`src/rtl/instr_fetch_seq.sv`:
```
// Instruction fetch/sequencing: owns the PC, fetches over a req/ack handshake,
// holds each instruction for the datapath. Optional J support under IFU_JUMP_EN.
module instr_fetch_seq #(
  parameter int unsigned       PC_W     = 32,
  parameter logic [PC_W-1:0]   RESET_PC = '0
) (
  input  logic             clk,
  input  logic             reset,
  output logic             imem_req,
  output logic [PC_W-1:0]  imem_addr,
  input  logic             imem_ack,
  input  logic [31:0]      imem_rdata,
  input  logic             stall,
  input  logic             branch,
  input  logic             zero,
  output logic             instr_valid,
  output logic [5:0]       opCode,
  output logic [4:0]       rs,
  output logic [4:0]       rt,
  output logic [4:0]       rd,
  output logic [4:0]       shamt,
  output logic [5:0]       funct,
  output logic [31:0]      imm_sext,
  output logic [PC_W-1:0]  pc,
  output logic [PC_W-1:0]  pc_plus4
`ifdef IFU_JUMP_EN
  ,
  output logic             jump_taken
`endif
);

  typedef enum logic [1:0] {IDLE, FETCH, HOLD} state_t;

  state_t          state, state_nxt;
  logic [31:0]     ir;
  logic [PC_W-1:0] pc_q;
  logic [PC_W-1:0] pc_nxt;
  logic [PC_W-1:0] br_off;
  logic            advance;

  assign imem_addr = pc_q;
  assign pc        = pc_q;
  assign pc_plus4  = pc_q + PC_W'(4);

  assign opCode   = ir[31:26];
  assign rs       = ir[25:21];
  assign rt       = ir[20:16];
  assign rd       = ir[15:11];
  assign shamt    = ir[10:6];
  assign funct    = ir[5:0];
  assign imm_sext = {{16{ir[15]}}, ir[15:0]};

  // Branch offset sign-extended to the PC width so wrap is modulo 2^PC_W.
  assign br_off = PC_W'($signed(imm_sext)) << 2;

`ifdef IFU_JUMP_EN
  logic is_jump;
  assign is_jump    = (ir[31:26] == 6'b000010);
  assign jump_taken = advance && is_jump;
`endif

  always_comb begin
    pc_nxt = pc_plus4;
`ifdef IFU_JUMP_EN
    if (is_jump)
      pc_nxt = {pc_plus4[PC_W-1:28], ir[25:0], 2'b00};
    else
`endif
    if (branch && zero)
      pc_nxt = pc_plus4 + br_off;
  end

  always_comb begin
    state_nxt   = state;
    imem_req    = 1'b0;
    instr_valid = 1'b0;
    advance     = 1'b0;
    case (state)
      IDLE: state_nxt = FETCH;
      FETCH: begin
        imem_req = 1'b1;
        if (imem_ack) state_nxt = HOLD;
      end
      HOLD: begin
        instr_valid = 1'b1;
        if (!stall) begin
          advance   = !reset;
          state_nxt = FETCH;
        end
      end
      default: state_nxt = IDLE;
    endcase
  end

  always_ff @(posedge clk) begin
    if (reset) begin
      state <= IDLE;
      pc_q  <= RESET_PC;
      ir    <= '0;
    end else begin
      state <= state_nxt;
      if (state == FETCH && imem_ack) ir <= imem_rdata;
      if (advance) pc_q <= {pc_nxt[PC_W-1:2], 2'b00};
    end
  end

endmodule

```
`config.mk`:
```
export PLATFORM = ihp-sg13g2
export DESIGN_NAME = instr_fetch_seq
export DESIGN_NICKNAME = d
export VERILOG_FILES = /design/src/rtl/instr_fetch_seq.sv
export SDC_FILE = /design/constraint.sdc
export NUM_CORES = 1
export LEC_CHECK = 0
export BUFFER_PORTS_ARGS = -buffer_cell sg13g2_buf_2
export CAP_MARGIN = 20
export CORE_UTILIZATION = 40
export CTS_CLUSTER_DIAMETER = 50
export DETAILED_ROUTE_END_ITERATION = 10
export MAX_ROUTING_LAYER = Metal4
export PLACE_DENSITY = 0.6
export SYNTH_ARGS = -nofsm -noshare
export SYNTH_HDL_FRONTEND = slang
export SYNTH_SLANG_ARGS = --single-unit
```
`constraint.sdc`:
```
create_clock -name clk -period 5.3 [get_ports clk]
set_input_delay 0.265 -clock clk [delete_from_list [all_inputs] [get_ports clk]]
set_output_delay 0.265 -clock clk [all_outputs]
set_load 0.01 [all_outputs]
```
==> results of run 1 <==
-- metal layers --
metal   wire, µm  track usage [%]  share of wire [%]  vias up
Metal1         -                -                  -     3298
Metal2     13600             20.8                 50     2804
Metal3     13300             15.1                 48      115
Metal4       583           0.0969                2.1        0
Metal5         0                -                  0        -
-- critical path, delay by kind of cell, from the launching register on --
family | cells | cell delay (ns)
xor+xnor | 1 | 0.15
buf+inv | 3 | 0.44
flops | 1 | 0.26
simple gates | 7 | 1.61
-- cells in the mapped netlist (all sizes together) (11+ instances only) --
cell	n
o21ai	49
nand2b	13
nand3	44
a221oi	13
or2	15
xnor2	41
and3	12
a21oi	72
buf	156
nand2	111
and2	16
dfrbpq	64
mux2	21
inv	28
nor4	13
xor2	11
a21o	14
nor2	72
a22oi	11
nor2b	16
nor3	27
nand4	23
-- final cells by class --
type / count / area [µm²] / area share (%)
inverters: 28 / 152 / 1.15
multi-input cells: 627 / 6320 / 47.8
clock buffers: 17 / 749 / 5.66
tie cells: 70 / 508 / 3.84
repair buffers: 278 / 2370 / 17.9
flip-flops and latches: 64 / 3140 / 23.7
-- through the flow --
step	power, mW	cells	cell area, µm²	hold slack [ns]
2_1_floorplan	0.748	945	11800	0.303
3_3_place_gp	0.786	1067	12500	0.288
3_5_place_dp	0.786	1067	12500	0.290
4_1_cts	1.42	1084	13200	0.111
5_1_grt	1.46	1084	13200	0.103
6_report	1.41	1084	13200	0.136
-- power groups by stage --
stage	registers (mW)	clock network, mW	logic [mW]
after floorplan	0.684	0	0.0646
after global placement	0.685	0	0.101
after detailed placement	0.685	0	0.101
after CTS	0.679	0.640	0.102
after global routing	0.680	0.664	0.114
final	0.679	0.627	0.102
-- sequential cells by signal (all words and copies together), names as in the netlist --
name,count
imem_addr,30
ir,32
state,2
-- worst max-delay path by stage --
stage,from,end,cells after the start
finish,imem_addr[5],pc_plus4[31],11
global route,imem_addr[5],pc_plus4[31],11
CTS,imem_addr[5],pc_plus4[31],11
detailed placement,imem_addr[5],imem_addr[24],13
global placement,imem_addr[5],imem_addr[31],13
floorplan,imem_addr[4],imem_addr[24],15
-- cell families (layout without fill, tap and decap cells) --
| family | count (synthesis) | after routing |
|---|---|---|
| multiplexers | 22 | 22 |
| flip-flops | 64 | 64 |
| AO/OA/AOI/OAI | 159 | 159 |
| XOR/XNOR | 52 | 52 |
| other | 2 | 70 |
| buffers and inverters | 184 | 323 |
| AND/OR/NAND/NOR | 394 | 394 |
==> impl_results.md, run 1 <==
- Result of the run: finished with violations
- Violated checks: fanout limit
- Cell breakdown of the critical path: and4_1, buf_1, and4_2, buf_1, and2_1, and3_1, and2_1, and2_1, nand3_1, xnor2_1, buf_2
- Slew at the pin closest to its max-slew limit: 0.435 ns
- Dominant cell type by count on the critical path: and2_1
- Largest net degree at the start of global routing: 17
- Destination of the worst hold path: ir[13]
- Largest family of logic cells by synthesized area: simple AND/OR/NAND/NOR gates
- Die ar.: 41,400 µm²
- Static Leakage: 980 nW
- Proportion of layout cells with a drive suffix above 1: 20.6%
- Data arrival time of the worst path: 2.76 ns
- Clock group share of total power: 44.5%
- Internal Dissipation: 1.16 mW
- Least setup slack across all paths after layout: 2.27 ns
- Overall die height: 203 µm
- Worst hold stages: 3
- X dimension of the die: 203 µm
- Power share of the sequential group: 48.2%
- Post-synthesis share of cell area spent on and, or, nand and nor gates: 31.3%
- Worst slew margin relative to its limit: 82.7%
- Switch Pwr: 0.245 mW
- Register-to-Register Path Depth: 13
- Shortest clock period the worst path allows after layout: 3.03 ns
- Kind of end point of the critical path: output port
- Setup slack on the worst flop-to-flop path: 2.43 ns
- Sw Share: 17.4%
- Commonest cells after routing, fill and taps aside: buf_2, nand2_1, buf_1
- Fmax achieved: 330 MHz
- # H-tree levels: 4
- Share of the yosys chip area belonging to registers: 27.6%
- Combinational Power Share: 7.2%
- Total Negative Setup Slacks: 0 ns
- Worst clock skew on the final layout: 0.00264 ns
- Critical Path RT: 5.04 ns
- Taps Inserted: 0
- Share of Yosys cell area claimed by the top area cell type: 27.6%
- Ratio of total power to cell area: 106 nW/µm²
- Antenna Nets Post-Route: 0
- Beginning of the worst register-to-register path: imem_addr[5]
- Highest-delay cell along the critical path: and4_2
- Clock latency at the later pin of the worst-skew pair: 0.30 ns
- Kind of critical path: reg -> out
- Max VDD drop: 0.00412 V
- Max-slew violation total from the final report: 0
- Number of buffers added on ports: 193
- Count of yosys warnings during synthesis: 1
- Number of fill cells: 1,775
- # nets final: 1,124
- Flip-flop cell with the highest count after synthesis: dfrbpq_1
- Hold wc startpoint: imem_rdata[13]
- Worst r2r dst: imem_addr[24]
- Biggest area consumer among synthesized cells: dfrbpq_1
- Utilization of the core after routing: 47.4%
- Antenna violations before repair: 0
- DRC errors left: 0
- HPWL after DPL: 22.4 mm
- Core Rows: 44
- Pre-CTS worst setup slack: 2.46 ns
- Path class of the lowest-slack min-delay path: in -> reg
- Post-DR vias/cell: 5.74
- Most frequent standard cell in the layout excluding fill and tap cells: buf_2
- Cell count after synthesis: 877
- Number of distinct library cells after synthesis: 42
- Cells taking the most area after synthesis: dfrbpq_1, buf_1, nand2_1
- Number of DRC violations after detailed-routing iteration 0: 378
- Placer Congestion: 0.713
- Average wire length per cell after detail routing: 25.4 µm
- Top-level port count: 200
- Share of the synthesized area in compound gates (AO/OA/AOI/OAI): 14.0%
- Final hold violation count: 0
- Crit path largest cell delay: 0.28 ns
- Vias in the first global route: 6,368
- Proportion of synthesized area in mux cells: 3.69%
- Initial Util: 40.6%
- Crit-path max FO: 8
- Total number of vias: 6,217
- Post-cts gate resize count: 0
- Clock tree buffer depth: 2
- Antenna diode count: 0
- Routed wire length: 27.5 mm
- Setup-violating endpoint count in the final report: 0
- TritonCTS Sinks: 64
- Remaining global-route overflow: 0
- Area Overhead vs Synth: 16.6%
- Synth Area per Inst: 12.9 µm²
- Max-cap check violation count: 0
- Setup repair after global routing missed its margin: no
- Hold buffer count at CTS: 0
- Worst-path clk slew: 0.03 ns
- TritonCTS clock tree: built
- Buffer type at the clock tree root: buf_8
- Synthesis-stage register bit count: 64
- Period utilisation layout: 57.1%
- Startpoint types: flip-flop
- Post-synthesis xor/xnor area fraction: 6.65%
- Core Region: 27,900 µm²
- Number of post-CTS setup repair buffers: 0
- Wire length of the first global-routing pass: 42.5 mm
- Number of CTS-inserted buffers: 17
- Number of max-fanout violations in the final report: 1
- Summed instance area of the synthesized netlist: 11,300 µm²
- Combined global-route utilization of all metal layers: 12.3%
- First-pass DRT Iterations: 5
Power figures use the tool's default switching activity.
==> inputs of run 2 (changes only) <==
==> constraint.sdc (replaced) <==
create_clock -name clk -period 2.8 [get_ports clk]
set_input_delay 0.14 -clock clk [delete_from_list [all_inputs] [get_ports clk]]
set_output_delay 0.14 -clock clk [all_outputs]
set_load 0.01 [all_outputs]
==> run 2 against run 1 <==
- the run still ends with fanout limit unresolved
- non-clock buffer count is 38 higher
- highest routed layer unchanged
- via count is 3.2% higher
- combinational power is 110% higher
==> impl_results.md, run 2 (synthesis results as in run 1) <==
- Result of the run: finished with violations
- Violated checks: fanout limit
- Max VDD drop: 0.00846 V (+110%)
- DRC errors left: 0 (unchanged)
- Clock latency at the later pin of the worst-skew pair: 0.30 ns (about the same)
- Average wire length per cell after detail routing: 25.4 µm (about the same)
- Routed wire length: 28.5 mm (+3.5%)
- Vias in the first global route: 6,490 (+1.9%)
- Max-cap check violation count: 0 (unchanged)
- Clock tree buffer depth: 2 (unchanged)
- Wire length of the first global-routing pass: 43.7 mm (+2.9%)
- Number of CTS-inserted buffers: 17 (unchanged)
- Setup repair after global routing missed its margin: no
- Cell breakdown of the critical path: and4_2, buf_1, and4_2, buf_1, buf_1, nand4_1, or2_1, a21oi_1, nor4_1, nand3_1, buf_1, buf_1, nand4_1, a21oi_1, mux2_1, mux2_1
- Largest register FFs: 32 (unchanged)
- Area of the multi-input gates: 6340 µm² (+0.29%)
- Setup slack on the worst flop-to-flop path: 0.17 ns (-2.26 ns)
- Biggest register: ir
- X dimension of the die: 203 µm (unchanged)
- Highest-delay cell along the critical path: dfrbpq_1
- Static Leakage: 954 nW (-2.7%)
- Proportion of layout cells with a drive suffix above 1: 20.7% (+0.11 points)
- Buffer type at the clock tree root: buf_8
- Dominant cell type by count on the critical path: buf_1
- Commonest cells after routing, fill and taps aside: buf_2, nand2_1, buf_1
- Global routing Metal4 resource utilization: 0.248% (+0.15 points)
- Die ar.: 41,400 µm² (unchanged)
- Antenna violations before repair: 0 (unchanged)
- Metal2 Track Usage GR: 22.0% (+1.2 points)
- TritonCTS clock tree: built
- Least setup slack across all paths after layout: 0.168 ns (-2.11 ns)
- Number of cells in the finished layout apart from fillers: 1,122 (+3.5%)
- Critical Path Start: imem_addr[4]
- Post-DR vias/cell: 5.72 (-0.29%)
- Post-route cell area: 13,700 µm² (+3.7%)
- Core Region: 27,900 µm² (unchanged)
- Total Negative Setup Slacks: 0 ns (unchanged)
- Remaining global-route overflow: 0 (unchanged)
- # H-tree levels: 4 (unchanged)
- Top-level port count: 200 (unchanged)
- Worst-path clk slew: 0.03 ns (about the same)
- Cell area after placement: 12,500 µm² (+0.49%)
- Shortest clock period the worst path allows after layout: 2.63 ns
- Overall die height: 203 µm (unchanged)
- Ratio of total power to cell area: 196 nW/µm² (+84%)
- Core Rows: 44 (unchanged)
- # nets final: 1,162 (+3.4%)
- Number of buffers added on ports: 193 (unchanged)
- Crit path largest cell delay: 0.25 ns (-0.03 ns)
- Area taken by flip-flops and latches: 3140 µm² (unchanged)
- Total number of vias: 6,416 (+3.2%)
- Fmax achieved: 380 MHz
- Slew at the pin closest to its max-slew limit: 0.452 ns (+0.0179 ns)
- Path class of the lowest-slack min-delay path: in -> reg
- Placed instance count: 1,074 (+0.66%)
- Max-slew violation total from the final report: 0 (unchanged)
- Number of max-fanout violations in the final report: 1 (unchanged)
- Startpoint types: flip-flop
- Kind of end point of the critical path: flip-flop
- Period utilisation layout: 94.0%
- Beginning of the worst register-to-register path: imem_addr[4]
- Register-to-Register Path Depth: 16 (+3)
- Crit-path max FO: 8 (unchanged)
- Combined global-route utilization of all metal layers: 12.6% (+0.32 points)
- Final hold violation count: 0 (unchanged)
- Total Power Consumption: 2.69 mW (+91%)
- Data arrival time of the worst path: 2.81 ns (+0.05 ns)
- Kind of critical path: reg -> reg
- Number of DRC violations after detailed-routing iteration 0: 384 (+1.6%)
- Worst r2r dst: imem_addr[21]
- Capturing instance or port of the critical path: imem_addr[21]
- Pre-CTS worst setup slack: 0.118 ns (-2.34 ns)
- Metal3 Resource Use GR: 15.0% (-0.19 points)
- Most frequent standard cell in the layout excluding fill and tap cells: buf_2
- Initial Util: 40.6% (unchanged)
- Antenna diode count: 0 (unchanged)
- Taps Inserted: 0 (unchanged)
- HPWL after DPL: 22.8 mm (+2.0%)
- Number of fill cells: 1,748 (-1.5%)
- Most heavily used metal layer in global routing: Metal2
- Largest net degree at the start of global routing: 17 (unchanged)
- Area Overhead vs Synth: 21.0%
- Utilization of the core after routing: 49.1% (+1.8 points)
- Worst slew margin relative to its limit: 82.0% (-0.71 points)
- Critical Path RT: 2.98 ns (-2.06 ns)
- Placer Congestion: 0.719 (+0.87%)
- First-pass DRT Iterations: 5 (unchanged)
- Setup-violating endpoint count in the final report: 0 (unchanged)
- TritonCTS Sinks: 64 (unchanged)
- Worst clock skew on the final layout: 0.00405 ns (+0.00140 ns)
- Antenna Nets Post-Route: 0 (unchanged)
- Worst slack on hold paths: 0.0178 ns (-0.118 ns)
run 2: cell count changes in the layout (fill, tap and decap cells not counted):
cell,change
nor4_1,-1
buf_1,+14
buf_2,+2
buf_4,+1
and3_1,-1
and2_2,+3
and4_1,-1
and2_1,-3
nor4_2,+1
dlygate4sd3_1,+21
and4_2,+1
and3_2,+1
run 2: repair_timing:
item | in CTS | in global routing
resized for setup | 4 | 2
setup buffers | 0 | 10
hold endpoints to repair | 20 | 1
setup endpoints to repair | 2 | 13
pin swaps | 1 | 4
hold buffers | 20 | 1
run 2: power by group:
group | switching [mW] | internal [mW]
Sequential | 0.0170 | 1.27
Clock | 0.341 | 0.854
Combinational | 0.119 | 0.0926
Total | 0.477 | 2.22
run 2: critical path: cells and delay by family (launching register included):
| family | cells | cell delay, ns |
|---|---|---|
| simple gates | 7 | 1.09 |
| buf+inv | 5 | 0.64 |
| compound gates | 2 | 0.19 |
| mux | 2 | 0.32 |
| flops | 1 | 0.25 |
run 2: per-layer routing:
metal	up-vias	routed length (µm)
Metal1	3379	-
Metal3	124	13300
Metal5	-	0
Metal4	0	736
Metal2	2913	14500
run 2: worst min path at each step:
stage          slack [ns]  endpoint      startpoint  cells after the start
4_1_cts            0.0005    ir[17]  imem_rdata[17]                      3
5_1_grt             0.005    ir[11]  imem_rdata[11]                      3
3_5_place_dp         0.29    ir[18]          ir[18]                      2
3_3_place_gp         0.29    ir[25]          ir[25]                      2
6_report             0.02     ir[0]   imem_rdata[0]                      3
2_1_floorplan        0.25     ir[0]   imem_rdata[0]                      2
run 2: area by class of cell:
type | instances | area share (%)
sequential | 64 | 22.8
timing repair buffer | 316 | 20.7
clock buffer | 17 | 5.46
multi-input combinational | 627 | 46.2
tie | 70 | 3.70
inverter | 28 | 1.11
==> inputs of run 3 (changes only) <==
--- a/config.mk
+++ b/config.mk
@@ -5,13 +5,14 @@
 export SDC_FILE = /design/constraint.sdc
 export NUM_CORES = 1
 export LEC_CHECK = 0
+export ABC_AREA = 1
 export BUFFER_PORTS_ARGS = -buffer_cell sg13g2_buf_2
 export CAP_MARGIN = 20
 export CORE_UTILIZATION = 40
 export CTS_CLUSTER_DIAMETER = 50
 export DETAILED_ROUTE_END_ITERATION = 10
 export MAX_ROUTING_LAYER = Metal4
-export PLACE_DENSITY = 0.6
+export PLACE_DENSITY = 0.63
 export SYNTH_ARGS = -nofsm -noshare
 export SYNTH_HDL_FRONTEND = slang
 export SYNTH_SLANG_ARGS = --single-unit
==> run 3 against run 2 <==
- the flow still finishes with violations (fanout limit)
- final cell count fell by 7.9%
- flip-flop and latch count did not move
- power increased by 4.5%
- sequential power is essentially flat
- clock skew barely moved
- first-iteration DRC count is 51% lower
- non-clock buffer count shrank 18
- global-route usage decreased by 1.3 points
- synthesized cell count decreased by 17%
- register-to-register slack lost 0.11 ns
- cell area decreased by 13%
- critical path type unchanged
- critical endpoint is now imem_addr[29]
==> impl_results.md, run 3 <==
- Clock tree buffer depth: 2 (unchanged)
- Number of DRC violations after detailed-routing iteration 0: 188 (-51%)
- Sw Share: 18.3% (+0.54 points)
- Data arrival time of the worst path: 2.92 ns (+0.11 ns)
- Clock latency at the later pin of the worst-skew pair: 0.29 ns (about the same)
- Area Overhead vs Synth: 37.0%
- Routed wire length: 20.7 mm (-27%)
- Overall die height: 183 µm (-10%)
- Most frequent standard cell in the layout excluding fill and tap cells: buf_2
- Metal3 WL post-DR: 9.56 mm (-28%)
- Taps Inserted: 0 (unchanged)
- Number of max-fanout violations in the final report: 1 (unchanged)
- Most frequent cell after synthesis: a21oi_1
- Die ar.: 33,500 µm² (-19%)
- Top-level port count: 200 (unchanged)
- Least setup slack across all paths after layout: 0.0558 ns (-0.112 ns)
- Antenna diode count: 0 (unchanged)
- Largest register FFs: 32 (unchanged)
- Share of the yosys chip area belonging to registers: 35.8% (+8.2 points)
- Routed length on Metal2: 10.9 mm (-25%)
- Critical Path Start: imem_addr[2]
- Count of yosys warnings during synthesis: 1 (unchanged)
- X dimension of the die: 183 µm (-10%)
- # nets final: 1,058 (-9.0%)
- Setup repair after global routing missed its margin: yes
- Proportion of layout cells with a drive suffix above 1: 25.2% (+4.5 points)
- Setup-violating endpoint count in the final report: 0 (unchanged)
- Utilization of the core after routing: 56.7% (+7.5 points)
- Setup slack on the worst flop-to-flop path: 0.06 ns (-0.11 ns)
- Remaining global-route overflow: 0 (unchanged)
- Worst slew margin relative to its limit: 91.1% (+9.2 points)
- Internal Dissipation: 2.30 mW (+3.8%)
- Fmax achieved: 364 MHz (-4.1%)
- DRC errors left: 0 (unchanged)
- Pre-CTS worst setup slack: -0.0586 ns (-0.176 ns)
- Slew at the pin closest to its max-slew limit: 0.222 ns (-0.230 ns)
- Switch Pwr: 0.514 mW (+7.7%)
- Initial Util: 41.4% (+0.77 points)
- Number of CTS-inserted buffers: 17 (unchanged)
- First-pass DRT Iterations: 5 (unchanged)
- HPWL after DPL: 17.0 mm (-25%)
- Ratio of total power to cell area: 235 nW/µm² (+20%)
- Path class of the lowest-slack min-delay path: in -> reg
- Synthesis-stage register bit count: 64 (unchanged)
- Cell family with most CP delay: simple AND/OR/NAND/NOR gates
- # H-tree levels: 4 (unchanged)
- Static Leakage: 633 nW (-34%)
- Cell count after synthesis: 730 (-17%)
- Max VDD drop: 0.0127 V (+50%)
- Buffer type at the clock tree root: buf_8
- Critical Path RT: 2.97 ns (about the same)
- Summed instance area of the synthesized netlist: 8760 µm² (-23%)
- Synth Area per Inst: 12.0 µm² (-7.3%)
- Max-slew violation total from the final report: 0 (unchanged)
- Core Rows: 38 (-14%)
- Kind of critical path: reg -> reg
- Number of cells on the critical path: 28 (+12)
- Number of buffer and inverter instances along the worst setup path: 3 (-2)
- Worst clock skew on the final layout: 0.00413 ns (+0.0000803 ns)
- Largest net degree at the start of global routing: 17 (unchanged)
- Commonest cells after routing, fill and taps aside: buf_2, buf_1, a21oi_1
- Highest-delay cell along the critical path: dfrbpq_2
- Capturing instance or port of the critical path: imem_addr[29]
- Vias in the first global route: 5,051 (-22%)
- Biggest register: ir
- Total number of vias: 4,968 (-23%)
- Crit path largest cell delay: 0.19 ns (-0.06 ns)
- Routed Metal4 length: 245 µm (-67%)
- Biggest area consumer among synthesized cells: dfrbpq_1
- Number of buffers added on ports: 193 (unchanged)
- Placer Congestion: 0.695 (-3.3%)
- Worst r2r dst: imem_addr[29]
- Number of fill cells: 1,272 (-27%)
- Result of the run: finished with violations
- Period utilisation layout: 98.0% (+4.0 points)
- Shortest clock period the worst path allows after layout: 2.74 ns (+0.112 ns)
- Beginning of the worst register-to-register path: imem_addr[2]
- Number of distinct library cells after synthesis: 31 (-26%)
- Dominant cell type by count on the critical path: nand2_1
- Kind of end point of the critical path: flip-flop
- Max-cap check violation count: 0 (unchanged)
- Worst-path clk slew: 0.03 ns (about the same)
- Flip-flop cell with the highest count after synthesis: dfrbpq_1
- Most frequent cells after synthesis: a21oi_1, inv_1, nand2_1
- Share of Yosys cell area claimed by the top area cell type: 35.8% (+8.2 points)
- Wire length of the first global-routing pass: 31.7 mm (-28%)
- Clock group share of total power: 44.9% (+0.5 points)
- Core Region: 21,200 µm² (-24%)
- Cells taking the most area after synthesis: dfrbpq_1, a21oi_1, nand2_1
- Antenna Nets Post-Route: 0 (unchanged)
- Final hold violation count: 0 (unchanged)
- Combinational Power Share: 8.8% (+0.9 points)
- TritonCTS clock tree: built
- Post-DR vias/cell: 4.81 (-16%)
- Crit-path max FO: 4 (-4)
- TritonCTS Sinks: 64 (unchanged)
- Average wire length per cell after detail routing: 20.1 µm (-21%)
- Antenna violations before repair: 0 (unchanged)
- Register-to-Register Path Depth: 28 (+12)
- Combined global-route utilization of all metal layers: 11.4% (-1.3 points)
- Violated checks: fanout limit
- Total Negative Setup Slacks: 0 ns (unchanged)
- Startpoint types: flip-flop
- Power share of the sequential group: 46.3% (-1.4 points)
==> run 3: cell types whose count changed after synthesis, moves of 13 or more <==
| cell | change |
|---|---|
| a21o_1 | -13 |
| nor3_1 | -18 |
| nand4_1 | -19 |
| nand3_1 | -22 |
| a221oi_1 | -13 |
| buf_8 | -24 |
| or2_1 | -14 |
| buf_1 | -22 |
| a21oi_1 | +29 |
| mux2_1 | -21 |
| inv_1 | +71 |
| o21ai_1 | +16 |
==> run 3: cells by family after synthesis <==
logic type / Yosys count / share of synthesized area (%)
other: 2 / 0.166
buffers and inverters: 196 / 14.6
XOR/XNOR: 51 / 8.45
AND/OR/NAND/NOR: 246 / 23.0
AO/OA/AOI/OAI: 171 / 17.9
flip-flops: 64 / 35.8
==> run 3: worst min-delay path by stage <==
stage / startpoint / endpoint / slack (ns) / cells past startpoint
2_1_floorplan: stall / state[1] / 0.26 / 2
3_3_place_gp: ir[28] / ir[28] / 0.28 / 2
3_5_place_dp: ir[25] / ir[25] / 0.28 / 2
4_1_cts: imem_rdata[10] / ir[10] / 0.03 / 3
5_1_grt: imem_rdata[0] / ir[0] / 0.03 / 3
6_report: imem_rdata[0] / ir[0] / 0.05 / 3
==> run 3: per-stage QoR <==
step / cells / hold WS [ns] / total power, mW / instance area [µm²]
2_1_floorplan: 798 / 0.263 / 1.46 / 9250
6_report: 1033 / 0.0520 / 2.82 / 12000
3_5_place_dp: 967 / 0.281 / 1.56 / 10800
5_1_grt: 1033 / 0.0283 / 2.91 / 12000
3_3_place_gp: 967 / 0.277 / 1.56 / 10800
4_1_cts: 1014 / 0.0262 / 2.84 / 11800
==> run 3: final cells by class <==
type / instances / area (µm²) / area share (%)
sequential: 64 / 3140 / 26.2
inverter: 101 / 557 / 4.64
multi-input combinational: 468 / 4380 / 36.5
clock buffer: 32 / 858 / 7.15
tie: 70 / 508 / 4.23
timing repair buffer: 298 / 2550 / 21.3
==> run 3: metal layers <==
metal | share of wire [%] | vias to the layer above | GRT usage (%)
Metal1 | - | 2819 | -
Metal2 | 53 | 2109 | 19.6
Metal3 | 46 | 40 | 13.7
Metal4 | 1.2 | 0 | 0
Metal5 | 0 | - | -
==> run 3: power groups by stage <==
stage | sequential (mW) | combinational [mW] | clock (mW)
after global placement | 1.31 | 0.242 | 0
after CTS | 1.30 | 0.246 | 1.29
after global routing | 1.31 | 0.277 | 1.33
final | 1.30 | 0.249 | 1.26
after floorplan | 1.32 | 0.142 | 0
after detailed placement | 1.31 | 0.243 | 0
==> run 3: what timing repair did <==
item | 4_1_cts | 5_1_grt
setup buffers | 14 | 19
endpoints found under the hold margin | 2 | 0
hold buffers | 1 | 0
pin swaps | 7 | 13
setup endpoints to repair | 6 | 17
gates resized for setup | 3 | 20
==> run 3: worst min-delay path, delay by kind of cell <==
kind | cells | cell delay (ns)
buffers and inverters | 1 | 0.06
AOI/OAI and AO/OA | 2 | 0.11
